## src/rtl/prf_commit_sched.sv

```systemverilog
// ---------------------------------------------------------------------------
// uarch_pkg: shared micro-architecture sizes and the PRF commit write-port
// record used between ROB retirement and the physical register file.
// ---------------------------------------------------------------------------
package uarch_pkg;
    localparam int ARCH_REGS     = 32;
    localparam int TAG_WIDTH     = 6;
    localparam int CPU_DATA_BITS = 32;
    localparam int ADDR_W        = $clog2(ARCH_REGS);

    typedef struct packed {
        logic                     we;
        logic [ADDR_W-1:0]        addr;
        logic [TAG_WIDTH-1:0]     tag;
        logic [CPU_DATA_BITS-1:0] data;
    } prf_commit_write_port_t;
endpackage

// ---------------------------------------------------------------------------
// prf_commit_sched
//   Small circular FIFO between ROB retirement and the two PRF commit write
//   ports. Accepts up to two retiring entries per cycle and presents the two
//   oldest buffered entries on the commit ports, oldest on port 0. While
//   flush is high nothing drains (the PRF would drop the writes), so entries
//   are held and drain once flush drops.
//
// Ports
//   clk, rst_n             clock, asynchronous active-low reset
//   flush                  pipeline flush; blocks pops and write enables
//   in_valid_0/1, in_0/1   retiring entries from the ROB (0 is older);
//                          the incoming 'we' field is ignored
//   in_ready               both offered entries will be taken this cycle
//   commit_0/1_write_port  oldest / second-oldest buffered entry
//   count, empty           occupancy
// ---------------------------------------------------------------------------
module prf_commit_sched
    import uarch_pkg::*;
#(
    parameter int DEPTH = 4,
    parameter int CNT_W = $clog2(DEPTH + 1)
) (
    input  logic                   clk,
    input  logic                   rst_n,
    input  logic                   flush,
    input  logic                   in_valid_0,
    input  logic                   in_valid_1,
    input  prf_commit_write_port_t in_0,
    input  prf_commit_write_port_t in_1,
    output logic                   in_ready,
    output prf_commit_write_port_t commit_0_write_port,
    output prf_commit_write_port_t commit_1_write_port,
    output logic [CNT_W-1:0]       count,
    output logic                   empty
);

    localparam int PTR_W    = $clog2(DEPTH);
    localparam int NUM_PORT = 2;

    // Stored record: the write enable is recomputed on the way out.
    typedef struct packed {
        logic [ADDR_W-1:0]        addr;
        logic [TAG_WIDTH-1:0]     tag;
        logic [CPU_DATA_BITS-1:0] data;
    } entry_t;

    entry_t           mem [DEPTH];
    logic [PTR_W-1:0] head;
    logic [PTR_W-1:0] tail;
    logic [CNT_W-1:0] cnt_q;

    logic [1:0]       n_push;
    logic [1:0]       n_pop;
    logic             wr_0;
    logic             wr_1;
    entry_t           wr_data_0;
    entry_t           wr_data_1;
    logic [PTR_W-1:0] tail_p1;

    // Room for a full pair is required before anything is taken, so the
    // ROB handshake never depends on same-cycle pops or on the valids.
    assign in_ready = ({1'b0, cnt_q} + (CNT_W + 1)'(2)) <= (CNT_W + 1)'(DEPTH);

    assign tail_p1  = tail + PTR_W'(1);

    // ------------------------------------------------------------------
    // Push/pop decode
    // ------------------------------------------------------------------
    always_comb begin
        n_push    = 2'd0;
        wr_0      = 1'b0;
        wr_1      = 1'b0;
        // A lone in_valid_1 lands in the tail slot, same as a lone entry 0.
        wr_data_0 = in_valid_0 ? entry_t'{addr: in_0.addr, tag: in_0.tag, data: in_0.data}
                               : entry_t'{addr: in_1.addr, tag: in_1.tag, data: in_1.data};
        wr_data_1 = entry_t'{addr: in_1.addr, tag: in_1.tag, data: in_1.data};
        if (in_ready) begin
            wr_0   = in_valid_0 | in_valid_1;
            wr_1   = in_valid_0 & in_valid_1;
            n_push = {1'b0, in_valid_0} + {1'b0, in_valid_1};
        end
    end

    always_comb begin
        n_pop = 2'd0;
        if (!flush) begin
            if (cnt_q >= CNT_W'(2)) n_pop = 2'd2;
            else                    n_pop = cnt_q[1:0];
        end
    end

    // ------------------------------------------------------------------
    // Pointers and occupancy
    // ------------------------------------------------------------------
    always_ff @(posedge clk or negedge rst_n) begin
        if (!rst_n) begin
            head  <= '0;
            tail  <= '0;
            cnt_q <= '0;
        end else begin
            head  <= head + PTR_W'(n_pop);
            tail  <= tail + PTR_W'(n_push);
            cnt_q <= cnt_q + CNT_W'(n_push) - CNT_W'(n_pop);
        end
    end

    // Storage needs no reset: nothing is visible with we=1 until written.
    always_ff @(posedge clk) begin
        if (wr_0) mem[tail]    <= wr_data_0;
        if (wr_1) mem[tail_p1] <= wr_data_1;
    end

    // ------------------------------------------------------------------
    // Commit ports: slot i reads head+i. Data is always driven from
    // storage; only the enable is qualified. Writes to x0 still pop.
    // ------------------------------------------------------------------
    prf_commit_write_port_t port [NUM_PORT];

    for (genvar i = 0; i < NUM_PORT; i++) begin : g_port
        logic [PTR_W-1:0] rd_ptr;
        entry_t           rd;

        assign rd_ptr = head + PTR_W'(i);
        assign rd     = mem[rd_ptr];

        always_comb begin
            port[i].addr = rd.addr;
            port[i].tag  = rd.tag;
            port[i].data = rd.data;
            port[i].we   = (cnt_q > CNT_W'(i)) && !flush && (rd.addr != '0);
        end
    end

    assign commit_0_write_port = port[0];
    assign commit_1_write_port = port[1];
    assign count               = cnt_q;
    assign empty               = (cnt_q == '0);

endmodule

```

## config.mk

```make
export PLATFORM = asap7
export DESIGN_NAME = prf_commit_sched
export DESIGN_NICKNAME = d
export VERILOG_FILES = /design/src/rtl/prf_commit_sched.sv
export SDC_FILE = /design/constraint.sdc
export NUM_CORES = 1
export LEC_CHECK = 0
export BUFFER_PORTS_ARGS = -buffer_cell BUFx4_ASAP7_75t_R
export CAP_MARGIN = 20
export CORE_UTILIZATION = 53
export CORNER = BC
export CTS_CLUSTER_DIAMETER = 50
export CTS_CLUSTER_SIZE = 20
export DETAILED_ROUTE_END_ITERATION = 12
export PLACE_DENSITY_LB_ADDON = 0.08
export SETUP_SLACK_MARGIN = 15.0
export SLEW_MARGIN = 20
export SYNTH_ARGS = -nofsm -noshare
export SYNTH_HDL_FRONTEND = slang
export SYNTH_SLANG_ARGS = --single-unit
```

## constraint.sdc

```tcl
# times in ps, capacitances in fF
create_clock -name clk -period 184 [get_ports clk]
set_input_delay 18.4 -clock clk [delete_from_list [all_inputs] [get_ports clk]]
set_output_delay 18.4 -clock clk [all_outputs]
set_load 5 [all_outputs]
```

* Word-level counts from Yosys, hierarchy flattened
Memory sizes are Yosys's and may differ from the RTL's. Cells that the tools add are included.
Word-level totals: register bits 7, latch bits 0, RAM bits 172, memory bits (read-only) 0, bits of input ports 93, output and inout bits 93, logic and storage cells 36, memories kept 1
Memories:
- mem | words 4, width 43, read ports 2, clocked after Yosys merged registers in 0, write ports 2, line 66 | entry_t mem [DEPTH];
Cells by class: add/subtract/negate cells 8, multipliers 0, divide/modulo/power cells 0, order comparisons 4, equal/unequal tests 0, shifts and indexed selects 0, muxes and demuxes 10, bitwise gates (word level) 2, reduce and logical (&&, ||, !) cells 8
Operator list (number):
- 43-bit 2-to-1 mux | 1
- 5-bit nonzero test | 2
- 3-bit by 1-bit > comparator with 1-bit output (second input constant) | 2
- 1-bit 2-to-1 mux | 6
- 2-bit 2-to-1 mux | 3
- 2-bit by 1-bit adder with 2-bit output (second input constant) | 2
- 2-bit adder | 2
- 3-bit by 2-bit adder with 4-bit output (second input constant) | 1
- 4-bit by 3-bit less-or-equal comparator with 1-bit output (second input constant) | 1
- 1-bit logical AND | 4
- 3-bit by 2-bit adder with 3-bit output | 1
- 3-bit by 2-bit greater-or-equal comparator with 1-bit output (second input constant) | 1
- 3-bit logical NOT | 1
- 3-bit by 2-bit subtractor with 3-bit output | 1
- 1-bit by 1-bit adder with 2-bit output | 1
- 1-bit bitwise AND | 1
- 1-bit logical NOT | 1
- 1-bit OR | 1

* Depth between registers and ports, before layout
Gate-level depths: netlist of the first run.
depth in word-level cells 5, gate-level depth with buffers 9, depth with buffers taken out 5

* Least setup slack after synthesis of the first run
Ideal clock, no wire load.
path kind reg2out, start reg head[1], end out commit_0_write_port[43] (netlist bit), arrival 208.6 ps, required time 165.6 ps, setup slack -43.0 ps, stages on the path, launching flop included 7, path buffers 1, cells stage by stage DFFASRHQNx1 -> INVx1 -> BUFx2 -> OA211x2 -> AO21x1 -> OR5x1 -> OA211x2
RTL lines:
- start, declared | line 67 | logic [PTR_W-1:0] head;
- start signal, assigned | line 120 | head <= head + PTR_W'(n_pop);
- end, declared | line 50 | output prf_commit_write_port_t commit_0_write_port,

==> results, run 1 <==
- The flow ran to the end, but the final reports show violations.
- The checks that failed: negative setup slack.
- The number of antenna repair diodes is 0.
- The number of nets at the end of the flow is about 1.9k.
- The global-route wire length before repair is 7080 µm.
- The sort of element at the start of the critical path is a flip-flop.
- Clock latency on the worst-skew pair, taken at its later pin, is 65 ps.
- Dividing total power by cell area gives a power density of 70,100 mW/mm².
- Synthesis produced a netlist whose cell count is ~1.3k.
- The number of distinct standard cells referenced by the synthesized netlist is 35.
- Counting the fill cells in the layout gives 1,298.
- The total global routing track utilization is 15.2%.
- The detailed-route via count is 15.8k.
- The total routed wirelength is 5280 µm.
- The CTS tree is done.
- 186 I/O pins were placed.
- The number of warning messages in the yosys log is 1.
- The final period utilization is 160%.
- The average instance area after synthesis is 0.123 µm².
- The max-capacitance violation count is 0.
- The fraction of layout cells with a size suffix above 1 is about 46%.
- Data arrives at the worst endpoint at 276 ps.
- The critical path contains buffers and inverters numbering 3 combined.
- In the routed design, unresolved DRC markers number 0.
- The number of detailed-routing iterations run before antenna repair is 4.
- Summed over all cells, the static leakage comes to ~150 nW.
- After detailed routing, the average wire length per cell comes to 2.69 µm.
- The setup-violating endpoint count in the final report is about 270.
- The final weighted congestion of routability-driven global placement is 0.577.
- The cell area after layout is roughly 230 µm².
- TritonCTS created 17 clock buffers.
- The cell family contributing the most delay on the critical path is compound AO/OA/AOI/OAI gates.
- The pin count of the biggest net entering global routing is 78.
- The combined area of all synthesized cells is 157 µm².
- The number of endpoints with negative hold slack in the final report is 0.
- The floorplan has between 60 and 70 rows.
- The height of the chip is 19.2 µm.
- For this run, the slowest stage of the critical path takes 47 ps.
- The via count of the first global-routing pass is between 10k and 15k.
- The highest attainable clock frequency is 3400 MHz.
- The setup slack of the critical path after layout is -110 ps.
- The instance area after placement is 180 µm².
- In the routed layout, each cell is associated on average with a via count of 8.01.
- Once detailed placement completed, the half-perimeter wirelength came to about 2800 µm.
- The residual overflow from global routing is 0.
- The H-tree depth is 4.
- The initial standard-cell utilization of the core is 53.8%.
- The register bit count reported by yosys is 179.
- The growth of design area from synthesis to finish is 47.0%.
- Sequential cells were found to cover between 30% and 40% of the synthesized design area.
- Measured against its own limit, the worst slew margin works out to between 60% and 70%.
- The tree is rooted in a BUFx4_ASAP7_75t_R.
- The maximum resistive drop on vdd is 29,700 µV.
- The final setup skew is between 4 and 5 ps.
- The path class of the lowest-slack min-delay path is in2reg.
- The required time of the critical path is around 170 ps.
- In this run the remaining antenna-violating nets after routing total 0.
- The number of max-slew violations in the final report was 0.
- The worst-path maximum fanout is 6.
- The shortest clock period the worst path allows after layout is 294 ps.
- The clock net in this run drives a total of 179 sinks.
- The horizontal die dimension is 19.2 µm.
- Setup repair after global routing could not meet its margin everywhere.
- Walking the worst path, the cells encountered are BUFx3, BUFx6f, NAND2x1, OA211x2, AO21x2, OR5x1, OA211x2, BUFx6f.
- The detailed router finished its first iteration with ~500 violations.
- The worst setup path is of the reg2out kind.
- The worst setup path is captured at an output pin.
- The placeable core region is 292 µm².
- The slowest cell on the critical path is DFFASRHQNx1_ASAP7_75t_R.
- The die covers between 300 and 400 µm².
- The count of buffers from port buffering is 183.
- The transition time at the pin with the least slew margin is 110 ps.
- Summed over all failing endpoints, the final setup total negative slack is -13,081 ps.
- The buffer depth of the longest clock path is 2.
- The final-layout worst hold slack is around 0.40 ps.
- The clock transition time at the flip-flop clock pins of the worst setup and hold paths is 17 ps.
through the flow:
step	power (mW)	setup WS, ps	util [%]	std cells
global route	16.5	-115	79.0	1967
floorplan	10.1	-29.1	-	1281
global placement	12.1	-42.2	61.7	1561
detailed placement	12.1	-41.7	61.7	1561
finish	16.2	-110	79.0	1967
CTS	14.6	-110	73.5	1889
layout by cell type (no fill, tap or decap), types with 3 or more instances in the layout:
cell type                  n
INVx1_ASAP7_75t_R        139
BUFx2_ASAP7_75t_R        257
DFFASRHQNx1_ASAP7_75t_R    7
INVx5_ASAP7_75t_R          4
BUFx12f_ASAP7_75t_R       49
AND2x2_ASAP7_75t_R         4
BUFx4_ASAP7_75t_R        100
BUFx3_ASAP7_75t_R         69
BUFx10_ASAP7_75t_R        16
NOR2x2_ASAP7_75t_R        11
AO32x1_ASAP7_75t_R        54
AO22x1_ASAP7_75t_R       123
DFFHQNx1_ASAP7_75t_R     172
XOR2x2_ASAP7_75t_R         3
OAI21x1_ASAP7_75t_R        4
TIEHIx1_ASAP7_75t_R        7
BUFx6f_ASAP7_75t_R       164
AO221x1_ASAP7_75t_R       46
AND3x1_ASAP7_75t_R         7
OA211x2_ASAP7_75t_R       87
AO22x2_ASAP7_75t_R        23
OA21x2_ASAP7_75t_R         6
AO21x1_ASAP7_75t_R       219
NAND2x1_ASAP7_75t_R       88
BUFx4f_ASAP7_75t_R        19
NAND2x2_ASAP7_75t_R        4
AO21x2_ASAP7_75t_R        10
NOR2x1_ASAP7_75t_R       122
what timing repair did:
| action | CTS | global route |
|---|---|---|
| pin swaps | 30 | 41 |
| setup endpoints to repair | 267 | 267 |
| gates resized for setup | 175 | 262 |
| setup buffers | 27 | 27 |
| hold buffers | 239 | 7 |
| cloned | 30 | 44 |
| endpoints found under the hold margin | 183 | 7 |
layer usage:
metal	GRT usage [%]	wire length, µm	vias to the layer above
M5	3.11	133	4
M3	31.0	2580	1506
M6	0	0	2
M2	35.9	1710	8369
M1	-	-	5703
M4	3.88	855	172
M7	0	0	-
logic make-up (layout without fill, tap and decap cells):
family | count (synthesis) | after routing | synth area share [%]
flip-flops | 179 | 179 | 33.6
adder cells (fa/ha/maj) | 1 | 1 | 0.0836
XOR/XNOR | 5 | 5 | 0.511
AND/OR/NAND/NOR | 249 | 249 | 14.3
buffers and inverters | 265 | 825 | 10.6
AO/OA/AOI/OAI | 575 | 575 | 40.8
other | 1 | 7 | 0.0279
sequential cells by signal (all words and copies together), names as in the netlist:
| register | flops |
|---|---|
| count | 3 |
| head | 2 |
| mem | 172 |
| tail | 2 |
report_power, final:
group / internal, mW / switching [mW] / total [mW]
logic: 6.27 / 5.13 / 11.4
registers: 2.87 / 0.562 / 3.44
clock network: 0.740 / 0.601 / 1.34
total: 9.88 / 6.30 / 16.2
cells in the mapped netlist, drive strengths merged:
master / instances / area [µm²]
OR2: 1 / 0.0875
AND2: 4 / 0.350
NAND2: 92 / 8.05
OA221: 1 / 0.233
OA21: 6 / 0.612
XNOR2: 2 / 0.321
INV: 139 / 6.08
NAND3: 3 / 0.744
OA211: 87 / 10.1
TIEHI: 1 / 0.0437
AO221: 46 / 6.71
AO32: 54 / 6.30
AO21: 229 / 20.0
AOI21: 1 / 0.117
AO22: 146 / 19.3
DFFASRHQN: 7 / 2.65
MAJ: 1 / 0.131
XOR2: 3 / 0.481
NOR2: 133 / 11.8
OR3: 3 / 0.292
BUF: 126 / 10.6
OAI21: 4 / 0.467
DFFHQN: 172 / 50.2
OAI22: 1 / 0.146
AND4: 1 / 0.102
AND3: 10 / 0.875
OR5: 2 / 0.233
tightest hold or removal path, delay by kind of cell:
family                 cells  cell delay, ps
AOI/OAI and AO/OA          1              17
buffers and inverters      3              42
area by class of cell:
class	count	area (µm²)	area share [%]
Multi-Input combinational cell	830	88.9	38.5
Tap cell	126	3.67	1.59
Timing Repair inverter	1	0.0437	0.0189
Clock inverter	7	0.714	0.309
Sequential cell	179	52.8	22.9
Clock buffer	25	4.77	2.07
Inverter	139	6.09	2.64
Timing Repair Buffer	653	73.5	31.9
Tie cell	7	0.306	0.133
worst paths after layout:
check / from / to / slack, ps / depth (start not counted)
worst min-delay path: in_0[19] / mem[2][19]$_DFFE_PP_ / 0.4 / 4
worst max-delay path: head[0]$_DFF_PN0_ / commit_0_write_port[43] / -110 / 8
max in group asynchronous: rst_n / tail[0]$_DFF_PN0_ / 153 / 6
worst min register to register: mem[1][8]$_DFFE_PP_ / mem[1][8]$_DFFE_PP_ / 52 / 2
min in group asynchronous: rst_n / head[0]$_DFF_PN0_ / 13 / 6
worst max register to register: count[1]$_DFF_PN0_ / mem[2][33]$_DFFE_PP_ / -43 / 8
No activity file was read; power rests on OpenSTA's default activity.
==> run 2: changes to the inputs <==
- TNS_END_PERCENT: not set -> 30
==> run 2 against run 1 <==
  * Register-to-register slack improved by 26 ps
  * Die area did not move
  * Routed wire length fell by 12%
  * The run still ends with negative setup slack unresolved
  * Via count fell by 4.9%
  * Global-route usage fell by 0.63 points
  * Critical path depth did not move
  * Total power fell by 5.0%
  * Clock skew fell by 0.095 ps
==> results, run 2 (synthesis gave the netlist of run 1 again) <==
- The run finished, with violations left.
- The final reports fail on negative setup slack.
- The highest attainable clock frequency is 3410 MHz (+0.30%).
- The count of antenna-violating nets left after detailed routing is 0 (unchanged).
- The fraction of layout cells with a size suffix above 1 is 42.4% (-3.5 points).
- The critical path arrival is 275 ps (about the same).
- The number of buffer and inverter instances along the worst setup path is 3 (unchanged).
- The number of design rule violations left after detail routing is 0 (unchanged).
- The row count is 63 (unchanged).
- The total routed wirelength is 4650 µm (-12%).
- The setup-violating endpoint count in the final report was 262 (-1.5%).
- For this design, the slowest cell found on the critical path is DFFASRHQNx1_ASAP7_75t_R.
- The total area of multi-input combinational cells is 88.0 µm² (-1.0%).
- The final setup skew is 4.41 ps (-0.0950 ps).
- The number of nets at the end of the flow came to 1,847 (-3.9%).
- The number of non-filler instances in the completed layout came to 1,893 (-3.8%).
- The clock transition time at the flip-flop clock pins of the worst setup and hold paths was 16 ps (about the same).
- The flip-flop count of the largest register, all copies and words added is 172 (unchanged).
- The area used by sequential logic in the layout was 52.8 µm² (unchanged).
- The worst relative slew slack is 61.8% (-3.8 points).
- The register with the highest flop count is mem.
- The library cells used most frequently in the layout, excluding fill and tap cells, are BUFx2_ASAP7_75t_R, AO21x1_ASAP7_75t_R, DFFHQNx1_ASAP7_75t_R.
- The worst-path maximum fanout was 6 (unchanged).
- The initial standard-cell utilization of the core is 53.8% (unchanged).
- The global-route wire length before repair was 6850 µm (-3.2%).
- The source-to-sink clock delay at the later pin of the worst-skew pair was 64 ps (about the same).
- The worst setup path is of the reg2out kind.
- The H-tree depth is 4 (unchanged).
- The horizontal die dimension was 19.2 µm (unchanged).
- The number of antenna repair diodes is 0 (unchanged).
- The clock net sink count is 179 (unchanged).
- The number of detailed-routing iterations run before antenna repair is 4 (unchanged).
- The buffer depth of the longest clock path is 2 (unchanged).
- The max-capacitance violation count was 0 (unchanged).
- The worst slack at placement is -41.7 ps (unchanged).
- The instance area after placement was 180 µm² (unchanged).
- The violation count after the first detailed-routing iteration is 476 (-5.0%).
- The residual overflow from global routing is 0 (unchanged).
- The number of placed cells counting well taps came to 1,561 (unchanged).
- The static power due to leakage is 134 nW (-9.9%).
- The sort of element at the start of the critical path is a flip-flop.
- The transition time at the pin with the least slew margin came to 122 ps (+12.1 ps).
- The most common cell after layout, fill and taps aside is BUFx2_ASAP7_75t_R.
- Relative to the synthesized area, the layout overhead comes to 39.6%.
- The kind of end point of the critical path is an output pin.
- The ratio of routed vias to standard cells came to 7.92 (-1.2%).
- TritonCTS built the clock tree.
- The required time of the critical path was 166 ps (about the same).
- The final weighted congestion of routability-driven global placement is 0.577 (unchanged).
- The category of cells accounting for the largest share of critical-path delay is compound AO/OA/AOI/OAI gates.
- The final core utilization was 75.1% (-4.0 points).
- The total global routing track utilization is 14.6% (-0.63 points).
- The die area is 369 µm² (unchanged).
- The maximum resistive drop on vdd is 29,000 µV (-2.5%).
- The tree is rooted in a BUFx4_ASAP7_75t_R.
- The via count of the first global-routing pass was 13.2k (-1.1%).
- The total length of routed M4 wires is 738 µm (-14%).
- The cell area after layout came to 219 µm² (-5.0%).
- The average detailed-routed wire length per instance was 2.46 µm (-8.5%).
- The total length of routed M3 wires is 2250 µm (-13%).
- The boundary pin count is 186 (unchanged).
- The largest stage delay on the critical path is 47 ps (about the same).
- The shortest clock period the worst path allows after layout is 294 ps (-0.875 ps).
- The power density over the cells was 70,100 mW/mm² (about the same).
- The placeable core region is 292 µm² (unchanged).
- The setup slack of the critical path after layout was -110 ps (+0.875 ps).
- Traced cell by cell, the critical path runs through BUFx3, BUFx6f, NAND2x1, OA211x2, AO21x2, OR5x1, OA211x2, BUFx6f.
- The count of buffers from port buffering is 183 (unchanged).
- Setup repair after global routing could not meet its margin everywhere.
- The total of fill cells in the finished design came to 1,375 (+5.9%).
- The detailed-route via count came to 15.0k (-4.9%).
- The detailed-routing wirelength on M2 is 1550 µm (-9.1%).
- The clock buffer count from CTS is 17 (unchanged).
- The number of endpoints with negative hold slack in the final report is 0 (unchanged).
- The pin count of the biggest net entering global routing is 78 (unchanged).
- The path class of the lowest-slack min-delay path is in2reg.
- The final period utilization is 160% (-0.48 points).
- The number of max-slew violations in the final report is 0 (unchanged).
- The half-perimeter wire length after placement is 2760 µm (unchanged).
- The height of the chip came to 19.2 µm (unchanged).
run 2: cell count changes in the layout (fill, tap and decap cells not counted), moves of 2 or more:
cell,before,now
BUFx6f_ASAP7_75t_R,164,136
NOR2x2_ASAP7_75t_R,11,4
AND3x4_ASAP7_75t_R,2,0
BUFx12f_ASAP7_75t_R,49,34
BUFx2_ASAP7_75t_R,257,248
BUFx4_ASAP7_75t_R,100,97
BUFx4f_ASAP7_75t_R,19,16
AND3x1_ASAP7_75t_R,7,9
AO22x2_ASAP7_75t_R,23,10
AO22x1_ASAP7_75t_R,123,136
BUFx3_ASAP7_75t_R,69,53
NOR2x1_ASAP7_75t_R,122,129
run 2: cell type report:
cell class	instances	share of cell area, %
multi-input cells	830	40.1
repair buffers	579	28.6
flip-flops and latches	179	24.1
inverters	139	2.80
clock buffers	25	2.17
well taps	126	1.68
clock inverters	7	0.326
tie cells	7	0.140
repair inverters	1	0.0200
run 2: layer usage:
layer / global-route usage [%] / vias up / share of wire, %
M1: - / 5555 / -
M2: 34.3 / 7897 / 33
M3: 29.9 / 1395 / 48
M4: 3.62 / 139 / 16
M5: 2.91 / 0 / 2.4
M6: 0 / 0 / 0
M7: 0 / - / 0
run 2: path summary, 6_finish.rpt:
| kind | from | end | slack, ps | depth (start not counted) |
|---|---|---|---|---|
| min | in_1[20] | mem[0][20]$_DFFE_PP_ | 2 | 4 |
| max | head[0]$_DFF_PN0_ | commit_0_write_port[43] | -110 | 8 |
| min reg2reg | mem[1][8]$_DFFE_PP_ | mem[1][8]$_DFFE_PP_ | 52 | 2 |
| min in group asynchronous | rst_n | head[0]$_DFF_PN0_ | 11 | 6 |
| max reg2reg | count[1]$_DFF_PN0_ | mem[1][24]$_DFFE_PP_ | -17 | 6 |
| max in group asynchronous | rst_n | tail[0]$_DFF_PN0_ | 154 | 6 |
run 2: through the flow:
step	TNS [ps]	total power [mW]	hold WS, ps
after CTS	-9264	14.4	0.0209
after global placement	-3528	12.1	24.3
after floorplan	-4533	10.1	1.50
after detailed placement	-3808	12.1	24.3
final	-9359	15.4	1.54
after global routing	-10814	15.7	0.0502
run 2: tightest hold or removal path: stages:
cell and delay (ps):
BUFx2_ASAP7_75t_R 11, BUFx4_ASAP7_75t_R 17, BUFx2_ASAP7_75t_R 15, AO22x2_ASAP7_75t_R 16
run 2: what timing repair did:
item	CTS	global route
pin swaps	14	30
gates cloned	19	18
resized for setup	142	175
setup buffers	13	7
setup endpoints to repair	267	266
hold buffers	238	5
hold endpoints to repair	183	5
run 2: report_power, final:
part           internal, mW  leakage (nW)  total (mW)  switching [mW]
Sequential             2.88          27.7        3.43           0.551
Combinational          5.74           101        10.6            4.87
Clock                 0.740          5.04        1.33           0.593
==> run 3: changes to the inputs <==
- ABC_AREA: not set -> 1
- CORE_UTILIZATION: 53 -> 54
- PLACE_DENSITY: not set -> 0.9
- PLACE_DENSITY_LB_ADDON: 0.08 -> not set
- SKIP_CTS_REPAIR_TIMING: not set -> 1
==> run 3 against run 2 <==
  * First-iteration DRC count shrank 44%
  * Core utilization is 1.3 points lower
  * Worst hold slack worse by 0.82 ps
  * Fmax increased by 5.0%
  * Non-clock buffer count decreased by 25
  * Register-to-register slack got worse by 9 ps
  * Count of clock-buffer cells in the layout decreased by 5
  * Largest power group unchanged
  * The run still ends with negative setup slack unresolved
  * Area after synthesis increased by 19%
  * Synthesized cell count is 28% higher
  * Global-route usage shrank 0.70 points
  * Clock power decreased by 3%
==> results, run 3 <==
- More flip-flops sit in one register than any other, and that register is mem.
- The buffer depth of the longest clock path came to 2 (unchanged).
- The count of antenna-violating nets left after detailed routing is 0 (unchanged).
- The horizontal die dimension was 20.6 µm (+7.2%).
- The max-capacitance violation count came to 0 (unchanged).
- The required time of the critical path was 166 ps (about the same).
- TritonCTS built the clock tree.
- The detailed-route via count is 17.4k (+16%).
- The number of detailed-routing iterations run before antenna repair is 4 (unchanged).
- The static power due to leakage is 168 nW (+25%).
- The final period utilization is 152% (-7.6 points).
- The most common cell after layout, fill and taps aside is NAND2x1_ASAP7_75t_R.
- The main flop type after synthesis is DFFHQNx1_ASAP7_75t_R.
- The via count of the first global-routing pass is 14.5k (+9.5%).
- The setup slack of the critical path after layout was -95.6 ps (+13.9 ps).
- The fraction of the yosys area taken by sequential cells is 28.3% (-5.4 points).
- The total power was 17.4 mW (+13%).
- The final weighted congestion of routability-driven global placement is 0.605 (+4.9%).
- The shortest clock period the worst path allows after layout is 280 ps (-13.9 ps).
- The count of buffers from port buffering is 183 (unchanged).
- On the critical path the largest part of the delay comes from buffers and inverters.
- The maximum resistive drop on vdd is 23,700 µV (-18%).
- The number of warning messages in the yosys log is 1 (unchanged).
- The setup TNS is -9776 ps (-417 ps).
- Setup repair after global routing could not meet its margin everywhere.
- In the layout the commonest cells are NAND2x1_ASAP7_75t_R, INVx1_ASAP7_75t_R, BUFx6f_ASAP7_75t_R, DFFHQNx1_ASAP7_75t_R, OA21x2_ASAP7_75t_R.
- The ratio of routed vias to standard cells came to 7.83 (-1.1%).
- The number of endpoints with negative hold slack in the final report came to 0 (unchanged).
- In this run the clock root is driven by a BUFx4_ASAP7_75t_R.
- The most repeated cell in the gate-level netlist after synthesis is NAND2x1_ASAP7_75t_R.
- The transition time at the pin with the least slew margin came to 90.1 ps (-32.1 ps).
- Yosys attributes the largest share of cell area to DFFHQNx1_ASAP7_75t_R, NAND2x1_ASAP7_75t_R, AOI22x1_ASAP7_75t_R, OA21x2_ASAP7_75t_R, AO21x1_ASAP7_75t_R.
- The flip-flop count of the largest register, all copies and words added is 172 (unchanged).
- The global-route wire length before repair is 7530 µm (+9.9%).
- The number of antenna repair diodes came to 0 (unchanged).
- The flow ran to the end, but the final reports show violations.
- The total global routing track utilization is 13.9% (-0.70 points).
- The instance area after placement is 223 µm² (+24%).
- The residual overflow from global routing came to 0 (unchanged).
- The number of nets at the end of the flow is 2,165 (+17%).
- The height of the chip came to 20.6 µm (+7.2%).
- The sort of element at the start of the critical path is a flip-flop.
- The total routed wirelength came to 5760 µm (+24%).
- The total length of routed M3 wires is 3030 µm (+35%).
- The placeable core region came to 340 µm² (+16%).
- The critical path is of the reg2out type.
- The worst-path maximum fanout is 7 (+1).
- The register bit count reported by yosys came to 179 (unchanged).
- The power density over the cells is 69,300 mW/mm² (-1.1%).
- The clock net sink count is 179 (unchanged).
- The post-synthesis cell count is 1,626 (+28%).
- The boundary pin count is 186 (unchanged).
- The number of distinct standard cells referenced by the synthesized netlist came to 30 (-14%).
- The combined area of all synthesized cells came to 187 µm² (+19%).
- The fraction of registers with async set/reset is 3.91% (unchanged).
- The average instance area after synthesis is 0.115 µm² (-6.7%).
- The highest attainable clock frequency is 3580 MHz (+5.0%).
- The area share of the largest cell type after synthesis is 26.8% (-5.1 points).
- The checks that failed: negative setup slack.
- The final setup skew is 4.15 ps (-0.265 ps).
- The pin count of the biggest net entering global routing is 35 (-55%).
- The path class of the lowest-slack min-delay path is in2reg.
- The number of design rule violations left after detail routing is 0 (unchanged).
- The total length of routed M4 wires is 812 µm (+10%).
- The final core utilization is 73.8% (-1.3 points).
- Relative to the synthesized area, the layout overhead comes to 34.3%.
- The critical path arrival is 261 ps (-14 ps).
- The source-to-sink clock delay at the later pin of the worst-skew pair was 65 ps (about the same).
- The detailed-routing wirelength on M2 was 1670 µm (+7.7%).
- The clock buffer count from CTS is 17 (unchanged).
- The slowest cell on the critical path is DFFASRHQNx1_ASAP7_75t_R.
- The largest stage delay on the critical path is 49 ps (+2 ps).
- The clock transition time at the flip-flop clock pins of the worst setup and hold paths is 15 ps (about the same).
- The cell area after layout is 251 µm² (+14%).
- The die area is 424 µm² (+15%).
- The fraction of layout cells with a size suffix above 1 came to 38.6% (-3.8 points).
- The row count was 68 (+7.9%).
- After synthesis, the most frequently instantiated cells are NAND2x1_ASAP7_75t_R, INVx1_ASAP7_75t_R, DFFHQNx1_ASAP7_75t_R.
- The worst relative slew slack came to 71.8% (+10 points).
- In this design, the critical path's most frequently occurring cell is BUFx6f_ASAP7_75t_R.
- The number of buffer and inverter instances along the worst setup path is 6 (+3).
- The setup-violating endpoint count in the final report is 264 (+0.76%).
- The H-tree depth is 4 (unchanged).
- The critical path goes through BUFx6f, BUFx12f, NOR2x2, BUFx6f, BUFx6f, BUFx12f, AOI22x1, OA21x2, BUFx6f.
- Of all cell types, the one taking the most synthesized area is DFFHQNx1_ASAP7_75t_R.
- The initial standard-cell utilization of the core is 54.9% (+1.2 points).
- The half-perimeter wire length after placement came to 3730 µm (+35%).
- The number of max-slew violations in the final report was 0 (unchanged).
- The average detailed-routed wire length per instance came to 2.59 µm (+5.6%).
- The violation count after the first detailed-routing iteration is 266 (-44%).
- STA classifies the critical path endpoint as an output pin.
[run 3: worst paths after layout]
| check | from | to | slack, ps | depth (start not counted) |
|---|---|---|---|---|
| max | head[1]$_DFF_PN0_ | commit_1_write_port[10] | -96 | 9 |
| min | in_1[33] | mem[0][33]$_DFFE_PP_ | 0.7 | 5 |
| max reg2reg | count[1]$_DFF_PN0_ | mem[1][31]$_DFFE_PP_ | -26 | 7 |
| min reg2reg | mem[3][0]$_DFFE_PP_ | mem[3][0]$_DFFE_PP_ | 39 | 1 |
| max in group asynchronous | rst_n | tail[1]$_DFF_PN0_ | 150 | 6 |
| min in group asynchronous | rst_n | head[1]$_DFF_PN0_ | 16 | 6 |
[run 3: logic make-up (layout without fill, tap and decap cells)]
kind of cell           after synthesis  count (layout)  share of synthesized area, %
AND/OR/NAND/NOR                    490             490                          23.4
AO/OA/AOI/OAI                      617             617                          37.3
other                                1               7                        0.0234
buffers and inverters              331             783                          10.3
XOR/XNOR                             8               8                         0.687
flip-flops                         179             179                          28.3
[run 3: worst register-to-register path: stages, from the launching register on]
cell                     delay (ps)
DFFASRHQNx1_ASAP7_75t_R          47
OAI21x1_ASAP7_75t_R              21
NOR2x2_ASAP7_75t_R               27
NAND3x2_ASAP7_75t_R              35
AND2x4_ASAP7_75t_R               27
BUFx6f_ASAP7_75t_R               21
NAND2x1_ASAP7_75t_R              11
NAND2x1_ASAP7_75t_R              11
[run 3: power by group]
part | internal, mW | switching, mW
clock network | 0.647 | 0.646
logic | 6.02 | 6.52
registers | 2.86 | 0.687
[run 3: area by class of cell]
cell class                 instances  area [µm²]
clock buffer                      20        3.95
tap                              136        3.97
multi-input combinational       1115         116
timing repair buffer             554        63.1
tie                                7       0.306
sequential                       179        52.8
inverter                         198        9.07
fill                            1291        89.1
clock inverter                    11        1.78
[run 3: routing by layer]
layer	GRT usage (%)	part of all wire (%)
M2	30.4	29
M3	30.3	53
M4	2.48	14
M5	3.70	4.2
M6	0	0
M7	0	0
[run 3: per-stage QoR]
stage / cells / hold slack (ps) / worst slack [ps]
2_1_floorplan: 1632 / 1.50 / -23.5
3_3_place_gp: 2023 / 24.8 / -25.1
3_5_place_dp: 2023 / 24.9 / -26.6
4_1_cts: 2054 / -49.6 / -96.8
5_1_grt: 2220 / -0.106 / -98.4
6_report: 2220 / 0.711 / -95.6
